### src/rtl/mem_stage_ctrl_if.sv
// Data-cache request/response bus between the MEM-stage sequencer and the data cache.
//   master : sequencer side (drives request, receives ready and response)
//   slave  : cache side
// Signals:
//   dcache_req_valid   request valid
//   dcache_req_ready   cache accepts the request
//   dcache_req_we      1 = store, 0 = load
//   dcache_req_addr    request address
//   dcache_req_wdata   store data
//   dcache_resp_valid  response / store ack, one-cycle pulse
//   dcache_resp_data   load data
interface mem_stage_ctrl_if #(
  parameter int unsigned DATA_WIDTH = 64
);
  logic                  dcache_req_valid;
  logic                  dcache_req_ready;
  logic                  dcache_req_we;
  logic [DATA_WIDTH-1:0] dcache_req_addr;
  logic [DATA_WIDTH-1:0] dcache_req_wdata;
  logic                  dcache_resp_valid;
  logic [DATA_WIDTH-1:0] dcache_resp_data;

  modport master (
    output dcache_req_valid,
    output dcache_req_we,
    output dcache_req_addr,
    output dcache_req_wdata,
    input  dcache_req_ready,
    input  dcache_resp_valid,
    input  dcache_resp_data
  );

  modport slave (
    input  dcache_req_valid,
    input  dcache_req_we,
    input  dcache_req_addr,
    input  dcache_req_wdata,
    output dcache_req_ready,
    output dcache_resp_valid,
    output dcache_resp_data
  );
endinterface

### src/rtl/mem_stage_ctrl.sv
// MEM-stage sequencer. Turns a load/store held in EX/MEM into a valid/ready data-cache
// request, stalls the upstream pipeline registers and bubbles MEM/WB while the access is
// in flight, and issues the PC redirect / front-end flush for taken branches.
// Ports:
//   clk, reset (async, active-low)
//   ex_mem_valid, mem_read, mem_write, branch, branch_decision, target, alu_res,
//   write_data          : EX/MEM register outputs
//   dcache              : data-cache bus (mem_stage_ctrl_if.master)
//   load_data, load_data_valid : registered load result
//   stall, mem_wb_bubble       : pipeline hold / bubble insertion
//   redirect_valid, redirect_pc, flush : taken-branch redirect
//   timeout_err         : sticky watchdog error
// Build option: define MEM_STAGE_CTRL_TIMEOUT_EN to compile in the request watchdog.
module mem_stage_ctrl #(
  parameter int unsigned DATA_WIDTH     = 64,
  parameter int unsigned TIMEOUT_CYCLES = 256
) (
  input  logic                  clk,
  input  logic                  reset,
  input  logic                  ex_mem_valid,
  input  logic                  mem_read,
  input  logic                  mem_write,
  input  logic                  branch,
  input  logic                  branch_decision,
  input  logic [DATA_WIDTH-1:0] target,
  input  logic [DATA_WIDTH-1:0] alu_res,
  input  logic [DATA_WIDTH-1:0] write_data,
  mem_stage_ctrl_if.master      dcache,
  output logic [DATA_WIDTH-1:0] load_data,
  output logic                  load_data_valid,
  output logic                  stall,
  output logic                  mem_wb_bubble,
  output logic                  redirect_valid,
  output logic [DATA_WIDTH-1:0] redirect_pc,
  output logic                  flush,
  output logic                  timeout_err
);

  typedef enum logic [1:0] {StIdle, StReq, StWait, StDone} state_e;

  state_e                state_q;
  logic [DATA_WIDTH-1:0] load_data_q;
  logic                  ldv_q;

  logic mem_op, is_load, in_flight, resp_hit, wd_expire;

  assign mem_op    = ex_mem_valid & (mem_read | mem_write);
  // Read+write together is a store.
  assign is_load   = mem_read & ~mem_write;
  assign in_flight = (state_q == StReq) | (state_q == StWait);
  assign resp_hit  = dcache.dcache_resp_valid &
                     ((state_q == StWait) | ((state_q == StReq) & dcache.dcache_req_ready));

`ifdef MEM_STAGE_CTRL_TIMEOUT_EN
  localparam int unsigned CntW = $clog2(TIMEOUT_CYCLES + 1);

  logic [CntW-1:0] wd_cnt_q;
  logic            timeout_err_q;

  // Fires on the last permitted in-flight cycle so DONE follows exactly TIMEOUT_CYCLES cycles.
  assign wd_expire   = in_flight & (wd_cnt_q == CntW'(TIMEOUT_CYCLES - 1));
  assign timeout_err = timeout_err_q;
`else
  logic unused_timeout_cfg;

  assign unused_timeout_cfg = |TIMEOUT_CYCLES;
  assign wd_expire          = 1'b0;
  assign timeout_err        = 1'b0;
`endif

  always_ff @(posedge clk or negedge reset) begin
    if (!reset) begin
      state_q       <= StIdle;
      load_data_q   <= '0;
      ldv_q         <= 1'b0;
`ifdef MEM_STAGE_CTRL_TIMEOUT_EN
      wd_cnt_q      <= '0;
      timeout_err_q <= 1'b0;
`endif
    end else begin
      ldv_q <= 1'b0;
      unique case (state_q)
        StIdle: begin
          if (mem_op) state_q <= StReq;
        end
        StReq, StWait: begin
          if (resp_hit) begin
            state_q <= StDone;
            ldv_q   <= is_load;
            if (is_load) load_data_q <= dcache.dcache_resp_data;
          end else if (wd_expire) begin
            state_q     <= StDone;
            ldv_q       <= is_load;
            load_data_q <= '0;
          end else if ((state_q == StReq) && dcache.dcache_req_ready) begin
            state_q <= StWait;
          end
        end
        StDone: begin
          state_q <= StIdle;
        end
        default: begin
          state_q <= StIdle;
        end
      endcase
`ifdef MEM_STAGE_CTRL_TIMEOUT_EN
      if (state_q == StIdle) begin
        wd_cnt_q <= '0;
      end else if (in_flight) begin
        wd_cnt_q <= wd_cnt_q + 1'b1;
      end
      if (wd_expire && !resp_hit) timeout_err_q <= 1'b1;
`endif
    end
  end

  // Combinational outputs are gated by reset so everything reads 0 while it is held low.
  assign dcache.dcache_req_valid = reset & (state_q == StReq);
  assign dcache.dcache_req_we    = reset & mem_write;
  assign dcache.dcache_req_addr  = reset ? alu_res : '0;
  assign dcache.dcache_req_wdata = reset ? write_data : '0;

  assign load_data       = load_data_q;
  assign load_data_valid = ldv_q;

  // DONE does not stall, so EX/MEM advances at its end.
  assign stall         = reset & (((state_q == StIdle) & mem_op) | in_flight);
  assign mem_wb_bubble = stall;

  assign redirect_valid = reset & ex_mem_valid & branch & branch_decision & ~stall;
  assign flush          = redirect_valid;
  assign redirect_pc    = reset ? target : '0;

endmodule

### src/flat_wrapper.sv
// flat-port wrapper written by rule: the top's interface ports become plain ports
module mem_stage_ctrl_flat 
#(
  parameter int unsigned DATA_WIDTH     = 64,
  parameter int unsigned TIMEOUT_CYCLES = 256
)
  (clk, reset, ex_mem_valid, mem_read, mem_write, branch, branch_decision, target, alu_res, write_data, load_data, load_data_valid, stall, mem_wb_bubble, redirect_valid, redirect_pc, flush, timeout_err, dcache_dcache_req_valid, dcache_dcache_req_we, dcache_dcache_req_addr, dcache_dcache_req_wdata, dcache_dcache_req_ready, dcache_dcache_resp_valid, dcache_dcache_resp_data);
  mem_stage_ctrl_if #(.DATA_WIDTH(DATA_WIDTH)) dcache_i ();
  input  logic clk;
  input  logic reset;
  input  logic ex_mem_valid;
  input  logic mem_read;
  input  logic mem_write;
  input  logic branch;
  input  logic branch_decision;
  input  logic [DATA_WIDTH-1:0] target;
  input  logic [DATA_WIDTH-1:0] alu_res;
  input  logic [DATA_WIDTH-1:0] write_data;
  output logic [DATA_WIDTH-1:0] load_data;
  output logic load_data_valid;
  output logic stall;
  output logic mem_wb_bubble;
  output logic redirect_valid;
  output logic [DATA_WIDTH-1:0] redirect_pc;
  output logic flush;
  output logic timeout_err;
  output wire logic [$bits(dcache_i.dcache_req_valid)-1:0] dcache_dcache_req_valid;
  output wire logic [$bits(dcache_i.dcache_req_we)-1:0] dcache_dcache_req_we;
  output wire logic [$bits(dcache_i.dcache_req_addr)-1:0] dcache_dcache_req_addr;
  output wire logic [$bits(dcache_i.dcache_req_wdata)-1:0] dcache_dcache_req_wdata;
  input wire logic [$bits(dcache_i.dcache_req_ready)-1:0] dcache_dcache_req_ready;
  input wire logic [$bits(dcache_i.dcache_resp_valid)-1:0] dcache_dcache_resp_valid;
  input wire logic [$bits(dcache_i.dcache_resp_data)-1:0] dcache_dcache_resp_data;
  assign dcache_dcache_req_valid = dcache_i.dcache_req_valid;
  assign dcache_dcache_req_we = dcache_i.dcache_req_we;
  assign dcache_dcache_req_addr = dcache_i.dcache_req_addr;
  assign dcache_dcache_req_wdata = dcache_i.dcache_req_wdata;
  assign dcache_i.dcache_req_ready = dcache_dcache_req_ready;
  assign dcache_i.dcache_resp_valid = dcache_dcache_resp_valid;
  assign dcache_i.dcache_resp_data = dcache_dcache_resp_data;
  mem_stage_ctrl #(.DATA_WIDTH(DATA_WIDTH), .TIMEOUT_CYCLES(TIMEOUT_CYCLES)) u_core (.clk(clk), .reset(reset), .ex_mem_valid(ex_mem_valid), .mem_read(mem_read), .mem_write(mem_write), .branch(branch), .branch_decision(branch_decision), .target(target), .alu_res(alu_res), .write_data(write_data), .dcache(dcache_i), .load_data(load_data), .load_data_valid(load_data_valid), .stall(stall), .mem_wb_bubble(mem_wb_bubble), .redirect_valid(redirect_valid), .redirect_pc(redirect_pc), .flush(flush), .timeout_err(timeout_err));
endmodule
### config.mk
export PLATFORM = asap7
export DESIGN_NAME = mem_stage_ctrl_flat
export DESIGN_NICKNAME = d
export VERILOG_FILES = /design/src/rtl/mem_stage_ctrl_if.sv /design/src/rtl/mem_stage_ctrl.sv /design/src/flat_wrapper.sv
export SDC_FILE = /design/constraint.sdc
export NUM_CORES = 1
export LEC_CHECK = 0
export BUFFER_PORTS_ARGS = -buffer_cell BUFx3_ASAP7_75t_R
export CORE_AREA = 1 1 17.3 17.5
export CORNER = BC
export DETAILED_ROUTE_END_ITERATION = 6
export DIE_AREA = 0 0 18.3 18.5
export PLACE_DENSITY_LB_ADDON = 0.05
export RECOVER_POWER = 25
export SYNTH_ARGS = -nofsm -noshare
export SYNTH_HDL_FRONTEND = slang
export SYNTH_SLANG_ARGS = --single-unit
### constraint.sdc
# times in ps, capacitances in fF
create_clock -name clk -period 210 [get_ports clk]
set_clock_uncertainty 20 [all_clocks]
set_input_delay 31.5 -clock clk [delete_from_list [all_inputs] [get_ports clk]]
set_output_delay 31.5 -clock clk [all_outputs]
set_load 3 [all_outputs]
==> impl_metrics.sql, run 1 <==
INSERT INTO impl_metrics (metric_group, metric, value, unit) VALUES
('layout', 'finalInstanceArea', '147', 'µm²'),
('sta', 'setup_ws', '-68.7', 'ps'),
('logic_synthesis', 'synth_cell_area', '67.2', 'µm²'),
('global_routing', 'grt_overflow_total', '0', ''),
('min_path', 'hold_path_class', 'in -> reg', ''),
('place', 'gpl.final_weighted_congestion', '0.576', ''),
('place', 'numPortBuffers', '527', ''),
('sta', 'slew_viol_final', '0', ''),
('status', 'violations', 'negative setup slack', ''),
('sta', 'finalSetupViolCount', '154', ''),
('logic_synthesis', 'post_synthesis_instance_total', '520', ''),
('critical_path', 'worstPathMaxFanout', '94', ''),
('clock_network', 'cts_root_buf', 'BUFx4_ASAP7_75t_R', ''),
('sta', 'setup_tns', '-5122', 'ps'),
('global_routing', 'via_count_of_the_first_global_routing_pass', '7660', ''),
('critical_path', 'worst-setup-path-type', 'in -> out', ''),
('logic_synthesis', 'synth_compound_area_frac', '0.146', ''),
('clock_network', 'count_of_clock_tree_sinks', '67', ''),
('floorplan', 'die_area', '339', 'µm²'),
('global_routing', 'grt_first_pass_wirelength', '4640', 'µm'),
('clock_network', 'clk_transition_reported_paths', '18', 'ps'),
('layout', 'diodes', '0', ''),
('logic_synthesis', 'synthDistinctLibCells', '20', ''),
('logic_synthesis', 'synth_xor_area_frac', '0', ''),
('route', 'wire_per_inst', '2.39', 'µm'),
('route', 'final_antenna_net_count', '0', ''),
('status', 'outcome', 'finished with violations', ''),
('sta', 'maxClockFrequency', '3590', 'MHz'),
('route', 'post_drt_via_cell_ratio', '5.68', ''),
('sta', 'hold_viol_final', '0', ''),
('floorplan', 'initial_utilization', '0.255', ''),
('sta', 'grt_setup_unrepaired', 'yes', ''),
('route', 'detailroute.via_count', '8117', ''),
('sta', 'timing.final.crit_period', '279', 'ps'),
('logic_synthesis', 'yosysWarningCount', '1', ''),
('sta', 'worst-slew-pin-transition', '217', 'ps'),
('power', 'finalPower', '3.34', 'mW'),
('route', 'drt_pre_antenna_iters', '3', ''),
('layout', 'layout-area-overhead-vs-synth', '118', '%'),
('place', 'hpwl', '2710', 'µm'),
('run', 'maxCapViolCount', '0', ''),
('power', 'leakage', '106', 'nW'),
('critical_path', 'start_kind', 'input pin', ''),
('route', 'm3_length', '1400', 'µm'),
('global_routing', 'pin_count_of_the_biggest_net_entering_global_routing', '95', ''),
('layout', 'num-nets-final', '1569', ''),
('route', 'dr.first_iter.drc_count', '172', ''),
('logic_synthesis', 'ys_seq_area_frac', '0.378', ''),
('power', 'vdd_ir_drop_max', '0.00617', 'V'),
('floorplan', 'fp-row-count', '60', ''),
('sta', 'fin_hold_ws', '1.93', 'ps'),
('clock_network', 'clk_latency', '47', 'ps'),
('layout', 'drive_gt1_frac', '0.741', ''),
('logic_synthesis', 'synth_fa_ha_area_frac', '0', ''),
('layout', 'seqCellArea', '25.4', 'µm²'),
('floorplan', 'die_w', '18.3', 'µm'),
('logic_synthesis', 'postSynthAreaPerCell', '0.129', 'µm²'),
('layout', 'multi_input_comb_area', '40.3', 'µm²'),
('clock_network', 'clock_tree.htree_level_count', '3', ''),
('clock_network', 'cts_buffers', '9', ''),
('logic_synthesis', 'yosys_register_bits', '67', ''),
('floorplan', 'floorplan.core_area', '263', 'µm²'),
('logic_synthesis', 'largest_family_of_logic_cells_by_synthesized_area', 'simple AND/OR/NAND/NOR gates', ''),
('sta', 'relSlewSlack', '0.323', ''),
('route', 'remaining_routing_drc_violations', '0', ''),
('global_routing', 'globalRouteTotalUtil', '0.112', ''),
('critical_path', 'cp.arrival', '227', 'ps'),
('sta', 'final.period_utilization', '1.33', ''),
('layout', 'layout.filler_cells', '1398', ''),
('route', 'm2Wirelength', '1040', 'µm'),
('route', 'wirelength', '3410', 'µm'),
('floorplan', 'floorplan.die.height', '18.5', 'µm'),
('route', 'routed-wl-m4', '499', 'µm'),
('critical_path', 'required', '159', 'ps'),
('clock_network', 'tritoncts', 'built', ''),
('place', 'dpl-instance-area', '117', 'µm²'),
('floorplan', 'floorplan.io_pins', '529', ''),
('clock_network', 'cts.path.max_buffers', '2', ''),
('critical_path', 'crit_path_end_kind', 'output pin', ''),
('power', 'power_density', '22800', 'nW/µm²'),
('logic_synthesis', 'synth_simple_gate_area_share', '0.350', '');
## cell type report
cell class	instances	share of cell area
clock buffers	10	0.00675
clock inverters	6	0.00337
inverters	70	0.0211
multi-input cells	336	0.275
flip-flops and latches	67	0.173
well taps	120	0.0238
tie cells	68	0.0202
repair buffers	752	0.477
## critical path, cell delays in order
cell                 delay, ps
BUFx12f_ASAP7_75t_R         10
BUFx12f_ASAP7_75t_R         12
BUFx2_ASAP7_75t_R           21
BUFx24_ASAP7_75t_R          26
AND2x4_ASAP7_75t_R          43
BUFx6f_ASAP7_75t_R          14
## per-layer routing
layer | share of wire | vias to the layer above | GRT usage
M7 | 0 | - | 0
M6 | 0 | 0 | 0
M5 | 0.14 | 4 | 0.0964
M4 | 0.15 | 340 | 0.0761
M3 | 0.41 | 701 | 0.189
M2 | 0.31 | 3984 | 0.203
M1 | - | 3088 | -
## cell families (layout without fill, tap and decap cells)
| kind of cell | count (synthesis) | count (layout) |
|---|---|---|
| buffers and inverters | 115 | 838 |
| AOI/OAI and AO/OA | 68 | 68 |
| and+or+nand+nor | 268 | 268 |
| other | 2 | 68 |
| DFF | 67 | 67 |
## repair_timing
item / in CTS / in global routing
pin swaps: 3 / 123
cloned: 0 / 7
endpoints found under the hold margin: 121 / 59
hold buffers: 177 / 7
setup buffers: 4 / 8
setup endpoints to repair: 4 / 193
resized for setup: 20 / 262
## where the power goes
part           internal [mW]  switching [mW]  total [mW]  leakage [nW]
clock network          0.125           0.195       0.320          1.09
registers              0.841           0.197        1.04          7.82
logic                   1.04           0.945        1.98          97.2
total                   2.00            1.34        3.34           106
## synthesized netlist by cell type
master / number / area (µm²)
AND2x2_ASAP7_75t_R: 194 / 17.0
INVx1_ASAP7_75t_R: 69 / 3.02
DFFASRHQNx1_ASAP7_75t_R: 67 / 25.4
NAND2x1_ASAP7_75t_R: 66 / 5.77
OAI22x1_ASAP7_75t_R: 63 / 9.19
BUFx2_ASAP7_75t_R: 32 / 2.33
BUFx12f_ASAP7_75t_R: 10 / 2.62
OR3x1_ASAP7_75t_R: 4 / 0.350
AND3x1_ASAP7_75t_R: 2 / 0.175
BUFx6f_ASAP7_75t_R: 2 / 0.292
OA21x2_ASAP7_75t_R: 2 / 0.204
AND5x1_ASAP7_75t_R: 1 / 0.117
AO21x1_ASAP7_75t_R: 1 / 0.0875
AOI211x1_ASAP7_75t_R: 1 / 0.175
BUFx3_ASAP7_75t_R: 1 / 0.0875
INVx2_ASAP7_75t_R: 1 / 0.0583
NOR2x2_ASAP7_75t_R: 1 / 0.146
OA22x2_ASAP7_75t_R: 1 / 0.146
TIEHIx1_ASAP7_75t_R: 1 / 0.0437
TIELOx1_ASAP7_75t_R: 1 / 0.0437
## per-stage QoR
stage / setup WS [ps] / util / cells
floorplan: 1.86 / - / 586
global placement: 4.94 / 0.446 / 1212
detailed placement: 5.41 / 0.446 / 1212
CTS: -32.9 / 0.506 / 1409
global route: -41.9 / 0.558 / 1429
finish: -68.7 / 0.558 / 1429
## path summary, 6_finish.rpt
path | cells past startpoint | from | endpoint | slack (ps)
setup / recovery | 6 | reset | redirect_pc[37] | -69
hold / removal | 5 | dcache_dcache_resp_data[14] | u_core.load_data[14] | 2
setup reg to reg | 8 | u_core.state_q[0] | u_core.load_data[1] | -4
hold reg to reg | 1 | u_core.load_data[47] | u_core.load_data[47] | 17
max in group asynchronous | 4 | reset | u_core.load_data[53] | 92
min in group asynchronous | 4 | reset | u_core.load_data[46] | 7
## sequential cells by signal (all words and copies together) (netlist names)
signal / count
u_core.load_data: 64
u_core.load_data_valid: 1
u_core.state_q: 2
## cell usage in the layout, fill, tap and decap left out
master and count:
BUFx6f_ASAP7_75t_R 70, INVx4_ASAP7_75t_R 2, OA22x2_ASAP7_75t_R 1, INVx3_ASAP7_75t_R 4, NAND2x1_ASAP7_75t_R 65, OA21x2_ASAP7_75t_R 2
OAI22x1_ASAP7_75t_R 63, BUFx2_ASAP7_75t_R 185, NOR2x2_ASAP7_75t_R 1, INVx5_ASAP7_75t_R 1, AO21x1_ASAP7_75t_R 1, BUFx4_ASAP7_75t_R 9
BUFx10_ASAP7_75t_R 2, BUFx12f_ASAP7_75t_R 13, TIELOx1_ASAP7_75t_R 1, INVx2_ASAP7_75t_R 1, BUFx4f_ASAP7_75t_R 2, DFFASRHQNx1_ASAP7_75t_R 67
BUFx24_ASAP7_75t_R 1, AND2x2_ASAP7_75t_R 78, AND3x1_ASAP7_75t_R 2, INVx1_ASAP7_75t_R 68, TIEHIx1_ASAP7_75t_R 67, NAND2x2_ASAP7_75t_R 1
AOI211x1_ASAP7_75t_R 1, AND2x4_ASAP7_75t_R 116, BUFx3_ASAP7_75t_R 480, OR3x1_ASAP7_75t_R 4, AND5x2_ASAP7_75t_R 1
No activity file was read; power rests on OpenSTA's default activity.
==> run 2: changes to the inputs <==
--- a/config.mk
+++ b/config.mk
@@ -6,10 +6,11 @@
 export NUM_CORES = 1
 export LEC_CHECK = 0
 export BUFFER_PORTS_ARGS = -buffer_cell BUFx3_ASAP7_75t_R
-export CORE_AREA = 1 1 17.3 17.5
+export CORE_ASPECT_RATIO = 1.4
+export CORE_MARGIN = 2.5
+export CORE_UTILIZATION = 39
 export CORNER = BC
 export DETAILED_ROUTE_END_ITERATION = 6
-export DIE_AREA = 0 0 18.3 18.5
 export PLACE_DENSITY_LB_ADDON = 0.05
 export RECOVER_POWER = 25
 export SYNTH_ARGS = -nofsm -noshare
==> run 2 against run 1 <==
Effect of this change: the flow still finishes with violations (negative setup slack); final area shrank 11%; power fell by 2.5%; critical path depth is 1 lower; combinational power decreased by 7%; sequential power hardly changed; core utilization up 23 points; sequential share of layout area increased by 2.1 points; largest cell class unchanged; non-clock buffer count down 47; clock-buffer cell count increased by 3.
==> impl_metrics.sql, run 2 (synthesis results as in run 1) <==
INSERT INTO impl_metrics (metric_group, metric, value, unit) VALUES
('critical_path', 'worst-setup-path-type', 'reg -> out', ''),
('layout', 'layout_common_cells', '536 x BUFx3_ASAP7_75t_R, 188 x AND2x2_ASAP7_75t_R, 150 x BUFx2_ASAP7_75t_R, 69 x INVx1_ASAP7_75t_R', ''),
('critical_path', 'critPathMostFrequentCell', 'BUFx3_ASAP7_75t_R', ''),
('critical_path', 'cp.arrival', '190', 'ps'),
('clock_network', 'cts.path.max_buffers', '2', ''),
('critical_path', 'worstPathMaxFanout', '3', ''),
('route', 'drt_pre_antenna_iters', '4', ''),
('sta', 'final.period_utilization', '1.15', ''),
('global_routing', 'pin_count_of_the_biggest_net_entering_global_routing', '47', ''),
('global_routing', 'grt_overflow_total', '0', ''),
('run', 'maxCapViolCount', '0', ''),
('sta', 'grt_setup_unrepaired', 'yes', ''),
('layout', 'layout-area-overhead-vs-synth', '94.7', '%'),
('route', 'remaining_routing_drc_violations', '0', ''),
('floorplan', 'fp-row-count', '56', ''),
('critical_path', 'crit_path_end_kind', 'output pin', ''),
('sta', 'setup_ws', '-31.4', 'ps'),
('power', 'finalPower', '3.26', 'mW'),
('layout', 'utilization', '0.786', ''),
('clock_network', 'clk_transition_reported_paths', '17', 'ps'),
('layout', 'diodes', '0', ''),
('sta', 'relSlewSlack', '0.669', ''),
('floorplan', 'die_w', '16.1', 'µm'),
('critical_path', 'start_kind', 'flop', ''),
('clock_network', 'cts_root_buf', 'BUFx4_ASAP7_75t_R', ''),
('status', 'outcome', 'finished with violations', ''),
('layout', 'drive_gt1_frac', '0.729', ''),
('min_path', 'hold_path_class', 'in -> reg', ''),
('min_path', 'whs_path_depth', '5', ''),
('power', 'vdd_ir_drop_max', '0.00843', 'V'),
('route', 'wire_per_inst', '3.11', 'µm'),
('sta', 'maxClockFrequency', '4140', 'MHz'),
('floorplan', 'initial_utilization', '0.404', ''),
('clock_network', 'cts_buffers', '9', ''),
('clock_network', 'tritoncts', 'built', ''),
('critical_path', 'critPathBufInv', '2', ''),
('sta', 'slew_viol_final', '0', ''),
('clock_network', 'count_of_clock_tree_sinks', '67', ''),
('sta', 'timing.final.crit_period', '241', 'ps'),
('critical_path', 'max_stage_delay', '47', 'ps'),
('power', 'power_density', '24900', 'nW/µm²'),
('critical_path', 'timing.critical_path.max_delay_family', 'flip-flops', ''),
('power', 'leakage', '83.8', 'nW'),
('route', 'wirelength', '4280', 'µm'),
('route', 'final_antenna_net_count', '0', ''),
('clock_network', 'clk_latency', '47', 'ps'),
('critical_path', 'reg2reg_depth', '7', ''),
('place', 'gpl.final_weighted_congestion', '0.580', ''),
('global_routing', 'grt_first_pass_wirelength', '5760', 'µm'),
('status', 'violations', 'negative setup slack', ''),
('critical_path', 'cp_num_cells', '5', ''),
('layout', 'number_of_flip_flops_in_the_largest_register', '64', ''),
('clock_network', 'clock_tree.htree_level_count', '3', ''),
('place', 'hpwl', '3730', 'µm'),
('floorplan', 'floorplan.core_area', '167', 'µm²'),
('floorplan', 'floorplan.die.height', '20.5', 'µm'),
('route', 'dr.first_iter.drc_count', '200', ''),
('critical_path', 'cp_cell_sequence', 'BUFx3 > OA21x2 > NAND2x1 > AND5x1 > BUFx3', ''),
('floorplan', 'die_area', '331', 'µm²'),
('place', 'numPortBuffers', '527', ''),
('sta', 'finalSetupViolCount', '81', ''),
('critical_path', 'required', '159', 'ps'),
('global_routing', 'via_count_of_the_first_global_routing_pass', '7649', ''),
('layout', 'commonest_non_fill_non_tap_cell_in_the_layout', 'BUFx3_ASAP7_75t_R', ''),
('layout', 'num-nets-final', '1522', ''),
('floorplan', 'floorplan.io_pins', '529', ''),
('sta', 'hold_viol_final', '0', ''),
('route', 'detailroute.via_count', '8205', ''),
('critical_path', 'cp_max_delay_cell', 'DFFASRHQNx1_ASAP7_75t_R', ''),
('global_routing', 'globalRouteTotalUtil', '0.149', ''),
('route', 'post_drt_via_cell_ratio', '5.97', ''),
('sta', 'worst-slew-pin-transition', '106', 'ps');
-- run 2: cell type report --
type / instances / area [µm²]
clock buffers: 13 / 1.57
clock inverters: 3 / 0.233
fillers: 853 / 35.7
inverters: 70 / 3.08
multi-input cells: 336 / 33.7
flip-flops and latches: 67 / 25.4
well taps: 112 / 3.27
tie cells: 68 / 2.97
repair buffers: 705 / 60.7
-- run 2: worst paths after layout --
kind | slack, ps | end | from
worst min register to register | 19 | u_core.load_data[54] | u_core.load_data[54]
max in group asynchronous | 109 | u_core.load_data[23] | reset
worst min-delay path | 1 | u_core.load_data[42] | dcache_dcache_resp_data[42]
worst max-delay path | -31 | flush | u_core.state_q[0]
worst max register to register | 1 | u_core.load_data[32] | u_core.state_q[0]
min in group asynchronous | 7 | u_core.load_data[17] | reset
-- run 2: per-layer routing --
layer | wire length (µm) | GRT usage | up-vias
M7 | 0 | 0 | -
M3 | 1710 | 0.258 | 916
M2 | 1070 | 0.225 | 3965
M1 | - | - | 2994
M4 | 947 | 0.157 | 328
M5 | 545 | 0.107 | 2
M6 | 0 | 0 | 0
-- run 2: metrics by stage --
| stage | setup slack, ps | cells | hold WS, ps | TNS, ps | cell area, µm² |
|---|---|---|---|---|---|
| after CTS | -31.9 | 1370 | 0.0269 | -77.5 | 130 |
| after global placement | 10.9 | 1214 | 18.4 | 0 | 118 |
| final | -31.4 | 1374 | 1.12 | -1114 | 131 |
| after floorplan | 1.86 | 586 | -5.40 | 0 | 70.1 |
| after detailed placement | 10.7 | 1214 | 18.5 | 0 | 118 |
| after global routing | -38.1 | 1374 | -0.0396 | -1197 | 131 |
-- run 2: repair_timing --
action	4_1_cts	5_1_grt
setup buffers	2	0
pin swaps	3	6
endpoints found under the setup margin	4	62
resized for setup	0	12
hold endpoints to repair	107	6
hold buffers	138	4
-- run 2: worst min-delay path, delay by kind of cell --
kind / cells / cell delay (ps)
buffers and inverters: 3 / 34
AO/OA/AOI/OAI: 1 / 7
AND/OR/NAND/NOR: 1 / 9
-- run 2: power breakdown --
part	internal [mW]	total, mW	switching, mW	leakage [nW]
Combinational	0.910	1.85	0.936	74.6
Clock	0.190	0.369	0.179	1.42
Sequential	0.842	1.04	0.202	7.82
Total	1.94	3.26	1.32	83.8
==> run 3: changes to the inputs <==
==> constraint.sdc (replaced) <==
# times in ps, capacitances in fF
create_clock -name clk -period 210 [get_ports clk]
set_clock_uncertainty 20 [all_clocks]
set_input_delay 21 -clock clk [delete_from_list [all_inputs] [get_ports clk]]
set_output_delay 21 -clock clk [all_outputs]
set_load 3 [all_outputs]
==> run 3 against run 2 <==
Effect of this change: the run still ends with negative setup slack unresolved; combinational power about the same; global-route usage up 0.40 points; maximum frequency up 3.0%; sequential power about the same; routed wire length up 2.6%; clock power down 1%; worst hold slack worse by 0.14 ps; sequential cell count unchanged; via count up 3.9%; final area up 3.0%; largest cell class unchanged.
==> impl_metrics.sql, run 3 (synthesis results as in run 1) <==
INSERT INTO impl_metrics (metric_group, metric, value, unit) VALUES
('status', 'outcome', 'finished with violations', ''),
('status', 'violations', 'negative setup slack', ''),
('layout', 'utilization', '0.809', ''),
('route', 'drt_pre_antenna_iters', '4', ''),
('sta', 'maxClockFrequency', '4270', 'MHz'),
('critical_path', 'worst-setup-path-type', 'reg -> out', ''),
('critical_path', 'crit_path_start', 'u_core.state_q[1]', ''),
('clock_network', 'cts_root_buf', 'BUFx4_ASAP7_75t_R', ''),
('floorplan', 'floorplan.die.height', '20.5', 'µm'),
('power', 'finalPower', '3.29', 'mW'),
('route', 'm2Wirelength', '1080', 'µm'),
('layout', 'drive_gt1_frac', '0.741', ''),
('global_routing', 'via_count_of_the_first_global_routing_pass', '7912', ''),
('place', 'pre_cts_ws', '13.5', 'ps'),
('run', 'maxCapViolCount', '0', ''),
('sta', 'setup_ws', '-24.4', 'ps'),
('sta', 'final.period_utilization', '1.12', ''),
('power', 'leakage', '88.7', 'nW'),
('floorplan', 'die_area', '331', 'µm²'),
('layout', 'number_of_flip_flops_in_the_largest_register', '64', ''),
('power', 'vdd_ir_drop_max', '0.0102', 'V'),
('place', 'dpl.cell_count', '1204', ''),
('route', 'm3_length', '1850', 'µm'),
('sta', 'fin_hold_ws', '0.984', 'ps'),
('route', 'dr.first_iter.drc_count', '256', ''),
('route', 'wire_per_inst', '3.07', 'µm'),
('sta', 'hold_viol_final', '0', ''),
('sta', 'relSlewSlack', '0.734', ''),
('route', 'post_drt_via_cell_ratio', '5.96', ''),
('clock_network', 'count_of_clock_tree_sinks', '67', ''),
('global_routing', 'grt_overflow_total', '0', ''),
('min_path', 'whs_path_depth', '6', ''),
('floorplan', 'floorplan.io_pins', '529', ''),
('route', 'detailroute.via_count', '8522', ''),
('place', 'gpl.final_weighted_congestion', '0.565', ''),
('place', 'hpwl', '3680', 'µm'),
('layout', 'commonest_non_fill_non_tap_cell_in_the_layout', 'BUFx3_ASAP7_75t_R', ''),
('layout', 'num-nets-final', '1577', ''),
('critical_path', 'reg2reg_depth', '7', ''),
('place', 'dpl-instance-area', '117', 'µm²'),
('critical_path', 'ff2ff_setup_slack', '0.6', 'ps'),
('critical_path', 'required', '169', 'ps'),
('critical_path', 'worstPathMaxFanout', '4', ''),
('global_routing', 'grt_first_pass_wirelength', '5940', 'µm'),
('layout', 'finalInstanceArea', '135', 'µm²'),
('sta', 'slew_viol_final', '0', ''),
('route', 'wirelength', '4390', 'µm'),
('clock_network', 'tritoncts', 'built', ''),
('floorplan', 'die_w', '16.1', 'µm'),
('min_path', 'hold_path_class', 'in -> reg', ''),
('critical_path', 'r2r_start', 'u_core.state_q[0]', ''),
('critical_path', 'regToRegEndpoint', 'u_core.load_data[7]', ''),
('sta', 'finalSetupViolCount', '43', ''),
('route', 'routed-wl-m4', '951', 'µm'),
('global_routing', 'globalRouteTotalUtil', '0.153', ''),
('route', 'remaining_routing_drc_violations', '0', ''),
('clock_network', 'clk_latency', '46', 'ps'),
('layout', 'diodes', '0', ''),
('critical_path', 'cp.arrival', '193', 'ps'),
('min_path', 'worstHoldEndpoint', 'u_core.load_data[41]', ''),
('critical_path', 'crit_path_end_kind', 'output pin', ''),
('clock_network', 'clock_tree.htree_level_count', '3', ''),
('power', 'power_density', '24400', 'nW/µm²'),
('floorplan', 'floorplan.core_area', '167', 'µm²'),
('sta', 'grt_setup_unrepaired', 'yes', ''),
('floorplan', 'initial_utilization', '0.404', ''),
('route', 'final_antenna_net_count', '0', ''),
('floorplan', 'fp-row-count', '56', ''),
('global_routing', 'pin_count_of_the_biggest_net_entering_global_routing', '67', ''),
('clock_network', 'cts.path.max_buffers', '2', ''),
('place', 'numPortBuffers', '527', ''),
('clock_network', 'clk_transition_reported_paths', '19', 'ps'),
('sta', 'worst-slew-pin-transition', '85.3', 'ps'),
('sta', 'timing.final.crit_period', '234', 'ps'),
('sta', 'setup_tns', '-247', 'ps'),
('min_path', 'timing.hold.worst.start', 'dcache_dcache_resp_data[41]', ''),
('layout', 'layout_common_cells', '535 x BUFx3_ASAP7_75t_R, 209 x BUFx2_ASAP7_75t_R, 192 x AND2x2_ASAP7_75t_R, 68 x INVx1_ASAP7_75t_R', ''),
('clock_network', 'cts_buffers', '9', ''),
('layout', 'stdcell_count', '1429', ''),
('layout', 'layout-area-overhead-vs-synth', '100', '%'),
('critical_path', 'start_kind', 'flop', '');
run 3: final cells by class:
type | count | area [µm²]
fillers | 788 | 31.8
well taps | 112 | 3.27
inverters | 70 | 3.11
flip-flops and latches | 67 | 25.4
clock buffers | 11 | 1.33
clock inverters | 5 | 0.423
repair buffers | 760 | 64.8
multi-input cells | 336 | 33.4
tie cells | 68 | 2.97
run 3: worst max-delay path: stages (launching register included):
cell	delay (ps)
DFFASRHQNx1_ASAP7_75t_R	52
INVx2_ASAP7_75t_R	8
OR3x1_ASAP7_75t_R	25
NAND2x1_ASAP7_75t_R	11
AND5x1_ASAP7_75t_R	31
BUFx3_ASAP7_75t_R	18
run 3: routing by layer:
metal / global-route usage / share of wire / vias to the layer above
M1: - / - / 3104
M2: 0.228 / 0.25 / 4133
M3: 0.280 / 0.42 / 949
M4: 0.156 / 0.22 / 334
M5: 0.0968 / 0.11 / 2
M6: 0 / 0.00068 / 0
M7: 0 / 0 / -
run 3: power breakdown:
group          leakage [nW]  total (mW)  switching (mW)  internal (mW)
Clock                  1.38       0.365           0.194          0.170
Combinational          79.5        1.87           0.945          0.930
Sequential             7.82        1.05           0.213          0.841
Total                  88.7        3.29            1.35           1.94
run 3: worst max path at each step:
stage                     end  slack, ps
5_1_grt                 flush        -30
4_1_cts                 flush        -25
2_1_floorplan  redirect_valid         12
6_report                flush        -24
3_3_place_gp            flush         16
3_5_place_dp            flush         14
run 3: what timing repair did:
| item | CTS | global route |
|---|---|---|
| hold buffers | 205 | 0 |
| hold endpoints to repair | 111 | 0 |
| endpoints found under the setup margin | 4 | 77 |
| pin swaps | 3 | 2 |
| setup buffers | 5 | 0 |
| gates resized for setup | 4 | 13 |
